--- config.mk ---
export PLATFORM = asap7
export DESIGN_NAME = uart_tx_arb
export DESIGN_NICKNAME = d
export VERILOG_FILES = /design/src/rtl/uart_pkg.sv /design/src/rtl/uart_arb_oreg.sv /design/src/rtl/uart_tx_arb.sv
export SDC_FILE = /design/constraint.sdc
export NUM_CORES = 1
export LEC_CHECK = 0
export ABC_AREA = 0
export BUFFER_PORTS_ARGS = -buffer_cell BUFx4_ASAP7_75t_R
export CORE_UTILIZATION = 47
export CORNER = TC
export DETAILED_ROUTE_END_ITERATION = 16
export GPL_TIMING_DRIVEN = 1
export PLACE_DENSITY_LB_ADDON = 0.12
export SLEW_MARGIN = 20
export SYNTH_ARGS = -nofsm -noshare
export SYNTH_HDL_FRONTEND = slang
export SYNTH_SLANG_ARGS = --single-unit
--- constraint.sdc ---
# times in ps, capacitances in fF
create_clock -name clk -period 270 [get_ports clk]
set_input_delay 40.5 -clock clk [delete_from_list [all_inputs] [get_ports clk]]
set_output_delay 40.5 -clock clk [all_outputs]
set_load 0.5 [all_outputs]
--- src/rtl/uart_pkg.sv ---
// Shared types and helpers for the UART transmit arbiter.
// Holds the arbiter FSM state encoding and the round-robin pick function
// used for grant selection.
package uart_pkg;

  // Widest requester vector the pick function handles.
  localparam int MAX_REQ = 8;

  typedef enum logic [0:0] {
    ST_IDLE  = 1'b0,
    ST_GRANT = 1'b1
  } arb_state_e;

  // Returns a one-hot vector selecting the first set bit of cand, searching
  // from (ptr+1) mod n upward with wrap. Returns zero when cand is empty.
  // ptr must be below n and n must lie in 1..MAX_REQ.
  function automatic logic [MAX_REQ-1:0] rr_pick(input logic [MAX_REQ-1:0] cand,
                                                 input logic [2:0]         ptr,
                                                 input logic [3:0]         n);
    logic [MAX_REQ-1:0] pick;
    logic               found;
    logic [3:0]         idx;
    pick  = '0;
    found = 1'b0;
    for (int i = 1; i <= MAX_REQ; i++) begin
      if (4'(i) <= n) begin
        idx = 4'(ptr) + 4'(i);
        // ptr < n, so a single wrap brings the index back into range.
        if (idx >= n) idx = idx - n;
        if (!found && cand[idx[2:0]]) begin
          pick[idx[2:0]] = 1'b1;
          found          = 1'b1;
        end
      end
    end
    return pick;
  endfunction

endpackage

--- src/rtl/uart_arb_oreg.sv ---
// Output register stage of the UART transmit arbiter.
// Ports:
//   clk, rstn        clock, synchronous active-low reset
//   load_i           accepted input beat this cycle
//   data_i, last_i   beat contents from the granted requester
//   ready_i          downstream write buffer accepts
//   data_o, last_o   registered beat
//   valid_o          registered beat valid
module uart_arb_oreg #(
  parameter int DATA_WIDTH = 8
) (
  input  logic                  clk,
  input  logic                  rstn,
  input  logic                  load_i,
  input  logic [DATA_WIDTH-1:0] data_i,
  input  logic                  last_i,
  input  logic                  ready_i,
  output logic [DATA_WIDTH-1:0] data_o,
  output logic                  last_o,
  output logic                  valid_o
);

  logic [DATA_WIDTH-1:0] data_q, data_d;
  logic                  last_q, last_d;
  logic                  valid_q, valid_d;

  // The arbiter only asserts load_i when the register is empty or draining,
  // so a load never overwrites a beat that has not been accepted.
  always_comb begin
    data_d  = data_q;
    last_d  = last_q;
    valid_d = valid_q;
    if (load_i) begin
      data_d  = data_i;
      last_d  = last_i;
      valid_d = 1'b1;
    end else if (valid_q && ready_i) begin
      valid_d = 1'b0;
    end
  end

  always_ff @(posedge clk) begin
    if (!rstn) begin
      data_q  <= '0;
      last_q  <= 1'b0;
      valid_q <= 1'b0;
    end else begin
      data_q  <= data_d;
      last_q  <= last_d;
      valid_q <= valid_d;
    end
  end

  assign data_o  = data_q;
  assign last_o  = last_q;
  assign valid_o = valid_q;

endmodule

--- src/rtl/uart_tx_arb.sv ---
// Round-robin packet arbiter feeding a UART transmit write buffer.
// Ports:
//   clk, rstn           clock, synchronous active-low reset
//   req_valid/data/last per-requester beat stream (requester i at slice i)
//   req_ready           per-requester accept, only the owner may be ready
//   en_mask             per-requester arbitration enable, used in IDLE only
//   data_o/last_o/valid_out, ready_out   registered output stream
//   grant_o             one-hot current owner, zero when idle
//   trunc_o             one-cycle pulse when a packet hits MAX_BEATS
//
// state    | meaning
// ST_IDLE  | no owner; pick next candidate after ptr
// ST_GRANT | owner forwards beats until last or MAX_BEATS
module uart_tx_arb
  import uart_pkg::*;
#(
  parameter int DATA_WIDTH = 8,
  parameter int NUM_REQ    = 4,
  parameter int MAX_BEATS  = 16
) (
  input  logic                          clk,
  input  logic                          rstn,
  input  logic [NUM_REQ-1:0]            req_valid,
  input  logic [NUM_REQ*DATA_WIDTH-1:0] req_data,
  input  logic [NUM_REQ-1:0]            req_last,
  output logic [NUM_REQ-1:0]            req_ready,
  input  logic [NUM_REQ-1:0]            en_mask,
  output logic [DATA_WIDTH-1:0]         data_o,
  output logic                          valid_out,
  input  logic                          ready_out,
  output logic                          last_o,
  output logic [NUM_REQ-1:0]            grant_o,
  output logic                          trunc_o
);

  localparam int PW = (NUM_REQ > 1) ? $clog2(NUM_REQ) : 1;
  localparam int BW = $clog2(MAX_BEATS + 1);

  arb_state_e      state_q, state_d;
  logic [PW-1:0]   ptr_q, ptr_d;
  logic [PW-1:0]   gidx_q, gidx_d;
  logic [NUM_REQ-1:0] grant_q, grant_d;
  logic [BW-1:0]   beat_q, beat_d;
  logic            trunc_q, trunc_d;

  logic [NUM_REQ-1:0]    cand;
  logic [MAX_REQ-1:0]    pick_ext;
  logic [PW-1:0]         pick_idx;
  logic [DATA_WIDTH-1:0] sel_data;
  logic                  sel_last;
  logic                  at_max;
  logic                  in_hs;
  logic                  oreg_last;

  assign cand     = req_valid & en_mask;
  assign pick_ext = rr_pick(MAX_REQ'(cand), 3'(ptr_q), 4'(NUM_REQ));
  assign sel_data = req_data[gidx_q*DATA_WIDTH +: DATA_WIDTH];
  assign sel_last = req_last[gidx_q];
  assign at_max   = (beat_q == BW'(MAX_BEATS - 1));

  always_comb begin
    pick_idx = '0;
    for (int i = 0; i < MAX_REQ; i++) begin
      if (pick_ext[i]) pick_idx = PW'(i);
    end
  end

  // State register
  always_ff @(posedge clk) begin
    if (!rstn) begin
      state_q <= ST_IDLE;
      ptr_q   <= PW'(NUM_REQ - 1);
      gidx_q  <= '0;
      grant_q <= '0;
      beat_q  <= '0;
      trunc_q <= 1'b0;
    end else begin
      state_q <= state_d;
      ptr_q   <= ptr_d;
      gidx_q  <= gidx_d;
      grant_q <= grant_d;
      beat_q  <= beat_d;
      trunc_q <= trunc_d;
    end
  end

  // Next-state logic
  always_comb begin
    state_d = state_q;
    ptr_d   = ptr_q;
    gidx_d  = gidx_q;
    grant_d = grant_q;
    beat_d  = beat_q;
    trunc_d = 1'b0;
    case (state_q)
      ST_IDLE: begin
        beat_d = '0;
        if (|cand) begin
          state_d = ST_GRANT;
          grant_d = pick_ext[NUM_REQ-1:0];
          gidx_d  = pick_idx;
        end
      end
      ST_GRANT: begin
        if (in_hs) begin
          beat_d = beat_q + BW'(1);
          if (sel_last || at_max) begin
            state_d = ST_IDLE;
            ptr_d   = gidx_q;
            grant_d = '0;
            trunc_d = at_max & ~sel_last;
          end
        end
      end
      default: state_d = ST_IDLE;
    endcase
  end

  // Output logic
  always_comb begin
    req_ready = '0;
    in_hs     = 1'b0;
    oreg_last = sel_last;
    if (state_q == ST_GRANT) begin
      req_ready = grant_q & {NUM_REQ{~valid_out | ready_out}};
      in_hs     = req_valid[gidx_q] & req_ready[gidx_q];
      // A truncated packet is closed downstream by forcing last on beat MAX_BEATS.
      oreg_last = sel_last | at_max;
    end
  end

  uart_arb_oreg #(
    .DATA_WIDTH(DATA_WIDTH)
  ) u_oreg (
    .clk    (clk),
    .rstn   (rstn),
    .load_i (in_hs),
    .data_i (sel_data),
    .last_i (oreg_last),
    .ready_i(ready_out),
    .data_o (data_o),
    .last_o (last_o),
    .valid_o(valid_out)
  );

  assign grant_o = grant_q;
  assign trunc_o = trunc_q;

endmodule

## Word level (Yosys, flattened, before mapping)

Cells that the tools add are included.

| cells by class | value |
|---|---|
| reductions and logical operators | 18 |
| shift operators | 1 |
| muxes and demuxes | 55 |
| magnitude comparators | 13 |
| add/sub/neg operators | 9 |
| equality and inequality tests | 4 |
| bitwise operators | 12 |

Operators by type and width:

| kind | count |
|---|---|
| $mux W8 | 4 |
| $shiftx A32 B6 Y8 | 1 |
| $or A8 B8 Y8 | 3 |
| $mux W1 | 22 |
| $lt A3 B4 Y1 const B | 4 |
| $mux W4 | 4 |
| $bmux W1 S3 | 4 |
| $demux W1 S3 | 4 |
| $ge A3 B1 Y1 const B | 4 |
| $mux W2 | 6 |
| $mux W3 | 4 |
| $sub A3 B3 Y3 const B | 4 |
| $pmux W5 S2 | 1 |
| $ge A3 B3 Y1 const B | 3 |
| $and A4 B4 Y4 | 2 |
| $logic_and A1 B1 Y1 | 8 |
| $pmux W4 S2 | 1 |
| $add A2 B2 Y3 const B | 2 |
| $bmux W1 S2 | 3 |
| $reduce_and A3 Y1 | 2 |
| $add A5 B1 Y5 const B | 1 |
| $eq A5 B4 Y1 const B | 1 |
| $mux W5 | 1 |
| $add A2 B3 Y4 const B | 1 |
| 15 further kinds | 22 |

| word-level totals | value |
|---|---|
| logic and storage cells | 121 |
| input port bits | 47 |
| flip-flop bits (word level) | 25 |
| output and inout port bits | 19 |

## Longest topological paths before layout

Gate-level depths: netlist (run 1).

| logic depth | value |
|---|---|
| word-level depth | 22 |
| mapped depth | 7 |
| mapped depth without buffers | 5 |

## Hierarchy

From an unflattened synthesis (run 1), not the netlist that was laid out.

| second synthesis, totals | value |
|---|---|
| cell total of the unflattened synthesis | 223 |
| area, all modules | 25.005 µm² |

Modules (own cells, without submodules):

| module | cells an instance | seq. area each (µm²) | instances | area an instance (µm²) |
|---|---|---|---|---|
| uart_tx_arb | 171 | 4.374 | 1 | 18.487 |
| uart_arb_oreg | 52 | 2.916 | 1 | 6.517 |

## Worst setup path after synthesis (run 1)

Ideal clock, no wire load.

| timing | value |
|---|---|
| kind | register to register |
| from | reg gidx_q[1] |
| to | reg u_oreg.data_q[3] (netlist: u_oreg.data_o[3]) |
| path buffers | 1 |
| arrival time | 266.4 ps |
| slack | -3.1 ps |
| stages on the path, launching flop included | 7 |
| required time | 263.2 ps |
| clock period less this slack | 273.1 ps |
| setup time | 6.8 ps |
| path through | DFFHQNx1 INVx4 OA211x2 OR3x2 BUFx6f OR3x1 OA211x2 |

| on the way | value |
|---|---|
| word-level cells in the longest chain between the ends | 4 |
| elaborated cells on any way between the ends | 7 |
| classes of those cells | shift: 1; mux: 5; bitwise: 1 |

RTL lines:

| element | line | RTL |
|---|---|---|
| start, declared | uart_tx_arb.sv:41 | `logic [PW-1:0] gidx_q, gidx_d;` |
| start signal, assigned | uart_tx_arb.sv:80 | `gidx_q <= gidx_d;` |
| parallel branches: the longest is 4 deep, another holds $shiftx A32 B6 Y8 | n/a |  |
| end signal, assigned | uart_arb_oreg.sv:48 | `data_q <= data_d;` |
| end, declared | uart_arb_oreg.sv:23 | `logic [DATA_WIDTH-1:0] data_q, data_d;` |

Parallel ways; which one is timed is not known. The select of a mux whose other input is x is not followed.
A chain may end at the register's enable or synchronous reset.

## Final worst setup path (run 1)

| timing | value |
|---|---|
| from | reg gidx_q[0] |
| to | reg u_oreg.data_q[0] (netlist: u_oreg.data_o[0]) |

The elaborated chain is that of the path after synthesis.

==> run metrics, run 1 <==
Die Span Y=approximately 9.4 µm; M4 Routed Length=about 44 µm; largest family of logic cells by synthesized area=simple AND/OR/NAND/NOR gates; register area share after synthesis=between 20% and 30%; mean post-synth cell area=0.112 µm²; async set or reset register ratio after synthesis=0%; reg2reg start=gidx_q[0]$_SDFFE_PN0P_; Routed Antenna Nets=0; CTS buffer count=3; Clock transition at path regs=between 40 and 50 ps; FP Rows=27; simple-gate share of the synthesized area=31.3%; mean number of vias per cell=approximately 6.3; largest net degree at the start of global routing=26; Buf/Inv on CP=2; hold slack=around 26 ps; final wirelength=559 µm; Setup CP Type=reg -> reg; run status=finished, final reports clean; post-layout min period=approximately 270 ps; Total GRT Usage=around 7.7%; CTS tree=done; die area=roughly 90 µm²; Sw Ratio=a little under a third; grt ovf=0; # hold bufs at CTS=0; Gate power share=41.2%; clock root cell=BUFx2; clk_skew=5.52 ps; CORE AREA=roughly 54 µm²; Placer Congestion=around 0.53; Synthesized Nets=278; # fillers=around 320; final setup margin=roughly 3.8 ps; Crit path required time=between 300 and 400 ps; area leader, netlist=DFFHQNx1; worst hold path class=in -> reg; worst path arrival time=roughly 320 ps; fmax=~3800 MHz; fin. max-slew vios=0; DR vias=2267; Lkg Pwr=33.6 nW; clock sinks=25; Max VDD drop=2.21 mV; Reg2Reg Setup Slack=approximately 3.8 ps; CTS H-Tree Depth=1; DRC viols=0; pre-CTS setup slack=between 4 and 5 ps; worst path cell trace=INVx1 > OA211x2 > OR3x2 > BUFx4f > OR3x1 > OA211x2; Area Overhead vs Synth=35.8%; xor-xnor portion of the synthesized cell area=0%; final core occ=~65%; WL M3=261 µm; total power=~0.00029 W; detailed-route wire length per cell=1.55 µm; area share of the largest cell type after synthesis=between 20% and 30%; DR iter-0 viols=between 40 and 50; Routed M2 length=208 µm; final setup vio count=0; Internal=0.000201 W; post-detail-place hpwl=approximately 460 µm; pwr dens=~8400 nW/µm²; first-pass GRT wire length=roughly 890 µm; Layout Cells excl Fill=360; Clk pwr share=between 10% and 20%; ys flop type=DFFHQNx1; number of I/O pins=66; critical path's largest stage delay=71 ps; most frequent CP cell=OA211x2; Starting Density=between 40% and 50%; Yosys cell types=29; Clk Latency, worst-skew pair=slightly above 50 ps; Crit. End Element=register; drt pass-1 iters=2; dpl cells=350; CP Max Fanout=7; vias in the first global route=2107; Mapped Area=between 20 and 30 µm²; max capacitance violation total=0; Syn. warnings=1; slowest stage cell, crit path=DFFHQNx1; Largest delay share family, worst path=compound AO/OA/AOI/OAI gates; Final Cycle Share=between 90% and 100%; Die X-Extent=between 9 and 10 µm; synthesized flop and latch total=25; Layout Nets=354; post-synthesis compound-gate area fraction=between 20% and 30%; Worst Max-Slew Pin Slew=70.6 ps; Final Hold Fails=0; DR top layer=M5; post-synthesis adder-cell area fraction=0%; Port Buf Inserts=65; CTS max path bufs=2; Slew HR=77.9%; synth top area cells=DFFHQNx1 (28%), OA211x2 (14%), NAND2x1 (8.1%); Cells after Synth=approximately 230; P_sw=0.0000925 W; CP startpoint kind=register; n_diodes=0; share of layout cells above drive strength 1=approximately 48%; RSZ-0062 raised after global routing=yes; worst hold path startpoint=rstn; register share of total power=42.3%; CP startpoint=gidx_q[0]$_SDFFE_PN0P_
## sequential cells by signal, indices dropped and copies added (netlist names)
name            count
u_oreg.last_o       1
ptr_q               2
trunc_o             1
state_q             1
u_oreg.data_o       8
beat_q              5
gidx_q              2
grant_o             4
u_oreg.valid_o      1
## worst reg2reg max path, stage delays in order, from the launching register on
cell and delay (ps):
DFFHQNx1 71, INVx1 19, OA211x2 45, OR3x2 41, BUFx4f 27, OR3x1 29, OA211x2 35
## metrics by stage
stage	instance area [µm²]	setup TNS, ps
3_5_place_dp	34.2	0
2_1_floorplan	25.8	0
3_3_place_gp	34.2	0
4_1_cts	34.5	0
6_report	35.0	0
5_1_grt	35.0	-22.5
## synthesized netlist by cell type, types with 2 or more instances
cell      instances
OA21x2           11
AO32x1            4
BUFx2            10
AO221x1           2
OA211x2          30
DFFHQNx1         25
OR4x1             2
OR2x2             2
AO31x2            4
AND4x1            3
INVx1            46
OR3x1            16
NOR2x1           14
NAND2x1          24
AND2x2            4
OR5x1             2
NOR3x1            2
AO22x1            2
AO21x1            3
AND3x1           14
OAI21x1           2
INVx2             2
## layout by cell type, fill, tap and decap left out, types with 2 or more instances in the layout
cell / netlist / final
AND2x2: 4 / 4
AND3x1: 14 / 14
AND4x1: 3 / 3
AO21x1: 3 / 3
AO221x1: 2 / 2
AO22x1: 2 / 2
AO31x2: 4 / 4
AO32x1: 4 / 4
BUFx2: 10 / 4
BUFx3: 0 / 15
BUFx4: 0 / 65
BUFx6f: 1 / 2
DFFHQNx1: 25 / 24
INVx1: 46 / 46
INVx2: 2 / 2
NAND2x1: 24 / 24
NOR2x1: 14 / 14
NOR3x1: 2 / 2
OA211x2: 30 / 30
OA21x2: 11 / 11
OAI21x1: 2 / 2
OR2x2: 2 / 2
OR3x1: 16 / 16
OR4x1: 2 / 2
OR5x1: 2 / 2
## power by group through the flow
| stage | clock (W) | combinational, W | sequential (W) |
|---|---|---|---|
| final | 0.0000483 | 0.000121 | 0.000124 |
| after global routing | 0.0000511 | 0.000127 | 0.000124 |
| after CTS | 0.0000486 | 0.000117 | 0.000124 |
| after detailed placement | 0 | 0.000117 | 0.000129 |
| after global placement | 0 | 0.000117 | 0.000129 |
| after floorplan | 0 | 0.0000778 | 0.000128 |
## layout make-up
type	count	area, µm²	area share [%]
Multi-Input combinational cell	145	15.3	43.7
Timing Repair Buffer	83	8.35	23.8
Sequential cell	25	7.30	20.8
Inverter	49	2.22	6.33
Tap cell	54	1.57	4.49
Clock buffer	4	0.292	0.832
## timing repair
item / CTS / global route
endpoints found under the setup margin: 4 / 14
pin swaps: 1 / 3
gates resized for setup: 0 / 1
endpoints found under the hold margin: 0 / 0
setup buffers: 0 / 6
## layer usage
metal | GRT usage (%) | up-vias
M7 | 0 | -
M6 | 0 | 0
M5 | 3.89 | 0
M4 | 2.61 | 56
M3 | 14.3 | 130
M2 | 16.9 | 1143
M1 | - | 938
## cells by family (layout without fill, tap and decap cells)
group	after synthesis	after routing
compound gates	59	59
buf+inv	61	136
flops	25	25
simple gates	86	86
## path summary, 6_finish.rpt
check,cells after the start,to
max,6,u_oreg.data_o[0]$_SDFFE_PN0P_
min,2,grant_o[3]$_SDFFE_PN0P_
max reg2reg,6,u_oreg.data_o[0]$_SDFFE_PN0P_
min reg2reg,2,u_oreg.data_o[2]$_SDFFE_PN0P_
(Power assumes the default switching activity.)
==> run 2, diff against run 1 <==
- CORE_UTILIZATION: 47 -> 30
==> run metrics, run 2 (synthesis gave the netlist of run 1 again) <==
run status=finished, final reports clean; detailed-route wire length per cell=around 1.6 µm; register share of total power=about two fifths; Crit path required time=roughly 320 ps; first-pass GRT wire length=933 µm; DR vias=approximately 2200; CTS tree=done; clock sinks=25; CP startpoint kind=register; CTS H-Tree Depth=1; Routed M2 length=approximately 230 µm; mean number of vias per cell=5.95; post-layout min period=between 200 and 300 ps; pwr dens=between 8000 and 9000 nW/µm²; Clk Latency, worst-skew pair=a little over 50 ps; commonest cells after routing, fill and taps aside=BUFx4 (61), INVx1 (45), OA211x2 (30); Largest register FFs=8; worst hold path class=in -> reg; total power=between 0.0003 and 0.0004 W; final setup vio count=0; CTS buffer count=3; commonest non-fill, non-tap cell in the layout=BUFx4; R2R Path End=u_oreg.data_o[3]$_SDFFE_PN0P_; Clock transition at path regs=43 ps; Placer Congestion=around 0.52; RSZ-0062 raised after global routing=yes; Lkg Pwr=roughly 34 nW; DRC viols=0; Final Cycle Share=a little over nine tenths; fin. max-slew vios=0; Total GRT Usage=5.81%; Max VDD drop=2.08 mV; grt ovf=0; final wirelength=between 500 and 600 µm; vias in the first global route=2117; Layout Nets=350; P_sw=approximately 0.000094 W; reg2reg start=gidx_q[0]$_SDFFE_PN0P_; M4 Routed Length=38 µm; Slew HR=about 78%; Setup CP Type=reg -> reg; clk_skew=a little under 5 ps; Port Buf Inserts=between 60 and 70; CTS max path bufs=2; fmax=3750 MHz; die area=about 130 µm²; max capacitance violation total=0; share of layout cells above drive strength 1=about half; clock root cell=BUFx2; Die Span Y=between 10 and 15 µm; FP Rows=34; Sw Ratio=between 30% and 40%; largest net degree at the start of global routing=33; CP startpoint=gidx_q[0]$_SDFFE_PN0P_; post-detail-place hpwl=approximately 490 µm; Area Overhead vs Synth=37.9%; Internal=roughly 0.00021 W; Gate power share=about two fifths; Reg2Reg Setup Slack=~3.4 ps; Starting Density=between 30% and 40%; number of I/O pins=66; Routed Antenna Nets=0; CP Max Fanout=12; Final Hold Fails=0; Worst Max-Slew Pin Slew=just over 70 ps; Die X-Extent=11.3 µm; worst path arrival time=319 ps; critical path endpoint=u_oreg.data_o[3]$_SDFFE_PN0P_; drt pass-1 iters=3; WL M3=between 200 and 300 µm; hold slack=~26 ps; FF-to-FF path depth=6; Clk pwr share=approximately a fifth; Crit. End Element=register; CORE AREA=between 80 and 90 µm²; n_diodes=0; DR iter-0 viols=75
run 2: cell type report:
class	instances	area, µm²
clock buffer	4	0.423
fill	465	49.2
inverter	49	2.23
multi-input combinational	145	15.5
sequential	25	7.30
tap	68	1.98
timing repair buffer	79	8.15
run 2: stage by stage:
step	setup TNS [ps]	std cells	setup WS, ps	instance area (µm²)	utilization, %
3_5_place_dp	0	363	5.59	34.5	40.7
3_3_place_gp	0	363	11.3	34.5	40.7
6_report	0	370	3.36	35.6	42.0
5_1_grt	-10.1	370	-2.88	35.6	42.0
4_1_cts	0	368	1.36	35.0	41.3
2_1_floorplan	0	231	5.25	25.8	-
run 2: critical path, cell delays in order (launching register included):
cell and delay, ps:
DFFHQNx1 69, BUFx3 26, OA211x2 40, OR3x2 41, BUFx6f 25, OR3x1 30, OA211x2 35
run 2: power groups by stage:
stage                     Combinational (W)  Sequential, W  Clock [W]
after floorplan                   0.0000778       0.000128          0
after global placement             0.000118       0.000129          0
after detailed placement           0.000117       0.000129          0
after CTS                          0.000118       0.000124  0.0000625
after global routing               0.000128       0.000125  0.0000649
final                              0.000121       0.000124  0.0000609
run 2: what timing repair did:
item                       in CTS  in global routing
pin swaps                       1                  3
setup buffers                   1                  2
setup endpoints to repair       4                 16
resized for setup               0                 10
hold buffers                    0                  0
run 2: worst min-delay path by stage:
stage                     slack [ps]                 endpoint                    from  cells after the start
after floorplan                   60  grant_o[1]$_SDFFE_PN0P_                    rstn                      2
after global placement            76   beat_q[3]$_SDFFE_PN0P_  beat_q[3]$_SDFFE_PN0P_                      3
after detailed placement          75   beat_q[3]$_SDFFE_PN0P_  beat_q[3]$_SDFFE_PN0P_                      3
after CTS                         24  grant_o[3]$_SDFFE_PN0P_                    rstn                      2
after global routing              24  grant_o[3]$_SDFFE_PN0P_                    rstn                      2
final                             26  grant_o[3]$_SDFFE_PN0P_                    rstn                      2
run 2: layer usage:
| metal | vias up | global-route usage (%) | share of wire (%) |
|---|---|---|---|
| M1 | 931 | - | - |
| M3 | 101 | 10.7 | 46 |
| M6 | 0 | 0 | 0 |
| M7 | - | 0 | 0 |
| M4 | 49 | 2.16 | 6.5 |
| M5 | 0 | 2.95 | 8.5 |
| M2 | 1121 | 12.8 | 39 |
==> run 3, diff against run 2 <==
- CORE_ASPECT_RATIO: not set -> 1.4
==> run metrics, run 3 (synthesis gave the netlist of run 1 again) <==
vias in the first global route=around 2100; design area=between 30 and 40 µm²; clock sinks=25; Total GRT Usage=5.89%; Layout Nets=around 350; DR iter-0 viols=44; CP Max Fanout=11; Setup CP Type=reg -> reg; CTS max path bufs=2; worst hold path startpoint=rstn; run status=finished, final reports clean; setup TNS=0 ps; CTS buffer count=3; Clk Latency, worst-skew pair=around 55 ps; final setup margin=5.26 ps; commonest non-fill, non-tap cell in the layout=BUFx4; DRC viols=0; area of placed instances=between 30 and 40 µm²; WL M3=about 280 µm; post-detail-place hpwl=around 500 µm; Crit. End Element=register; Gate power share=around 39%; clock root cell=BUFx4; M4 Routed Length=~33 µm; # fillers=470; Slew HR=78.1%; Sw Ratio=a little under a third; CTS H-Tree Depth=1; CP startpoint=gidx_q[1]$_SDFFE_PN0P_; commonest cells after routing, fill and taps aside=BUFx4 (68), INVx1 (46), OA211x2 (30); clk_skew=roughly 3.4 ps; layer with the highest usage=M2; pwr dens=8470 nW/µm²; CORE AREA=approximately 84 µm²; post-layout min period=~260 ps; Starting Density=between 30 and 40%; number of I/O pins=66; # hold bufs at CTS=0; DR vias=between 2000 and 2500; largest net degree at the start of global routing=26; worst hold path class=in -> reg; Crit path required time=around 320 ps; CTS tree=done; Area Overhead vs Synth=37.4%; grt ovf=0; Routed M2 length=between 200 and 250 µm; CP startpoint kind=register; RSZ-0062 raised after global routing=no; fmax=3780 MHz; detailed-route wire length per cell=approximately 1.6 µm; n_diodes=0; grt M4 use=1.55%; FP Rows=40; Lkg Pwr=roughly 33 nW; drt pass-1 iters=2; Clk pwr share=19.2%; max capacitance violation total=0; grt M3 use=between 10% and 20%; die area=128 µm²; Final Cycle Share=around 100%; M2 Usage GRT=12.0%; Routed Antenna Nets=0; Largest register FFs=8; Max VDD drop=between 2 and 2.5 mV; first-pass GRT wire length=slightly below 1000 µm; Port Buf Inserts=65; fin. max-slew vios=0; Clock transition at path regs=~27 ps; Die Span Y=~13 µm; share of layout cells above drive strength 1=between 40% and 50%; Placer Congestion=0.492; post-cts sizing count=0; Die X-Extent=between 9 and 10 µm; Worst Max-Slew Pin Slew=70.0 ps; final wirelength=599 µm; final setup vio count=0; Final Hold Fails=0; worst path arrival time=317 ps; Internal=approximately 0.00021 W; register share of total power=roughly 41%; reg2reg start=gidx_q[1]$_SDFFE_PN0P_; pre-CTS setup slack=approximately 10 ps; mean number of vias per cell=a little under 6; P_sw=slightly above 0.00009 W
run 3: worst paths after layout:
kind / slack, ps / end / cells after the start
max reg2reg: 5 / ptr_q[1]$_SDFFE_PN1P_ / 6
min: 27 / grant_o[3]$_SDFFE_PN0P_ / 2
max: 5 / ptr_q[1]$_SDFFE_PN1P_ / 6
min reg2reg: 76 / u_oreg.data_o[3]$_SDFFE_PN0P_ / 2
run 3: final cells by class:
| class | count | area (µm²) | area share (%) |
|---|---|---|---|
| multi-input cells | 145 | 15.3 | 43.2 |
| inverters | 49 | 2.22 | 6.25 |
| flip-flops and latches | 25 | 7.30 | 20.6 |
| clock buffers | 4 | 0.379 | 1.07 |
| repair buffers | 77 | 7.92 | 22.3 |
| well taps | 80 | 2.33 | 6.58 |
run 3: power groups by stage:
| stage | registers [W] | logic (W) | clock network [W] |
|---|---|---|---|
| final | 0.000124 | 0.000118 | 0.0000577 |
| after CTS | 0.000124 | 0.000119 | 0.0000587 |
| after global placement | 0.000129 | 0.000119 | 0 |
| after floorplan | 0.000128 | 0.0000778 | 0 |
| after detailed placement | 0.000129 | 0.000119 | 0 |
| after global routing | 0.000125 | 0.000125 | 0.0000618 |
run 3: critical path, stage by stage (launching register included):
cell and delay, ps:
DFFHQNx2 67, INVx4 16, OA211x2 45, OR3x2 44, BUFx6f 25, OR5x1 46, OA21x2 19
run 3: routing by layer:
layer | up-vias | part of all wire (%)
M1 | 926 | -
M2 | 1130 | 37
M3 | 118 | 47
M4 | 54 | 5.5
M5 | 0 | 9.8
M6 | 0 | 0
M7 | - | 0
run 3: repair_timing:
| action | 4_1_cts | 5_1_grt |
|---|---|---|
| hold endpoints to repair | 0 | 0 |
| setup buffers | 1 | 0 |
| setup endpoints to repair | 4 | 0 |
run 3: through the flow:
step | std cells | hold WS (ps) | total power (W) | utilization [%]
floorplan | 231 | 59.9 | 0.000206 | -
global placement | 375 | 75.1 | 0.000248 | 41.6
detailed placement | 375 | 75.4 | 0.000248 | 41.6
CTS | 380 | 24.9 | 0.000302 | 42.2
global route | 380 | 25.2 | 0.000311 | 42.2
finish | 380 | 27.0 | 0.000300 | 42.2
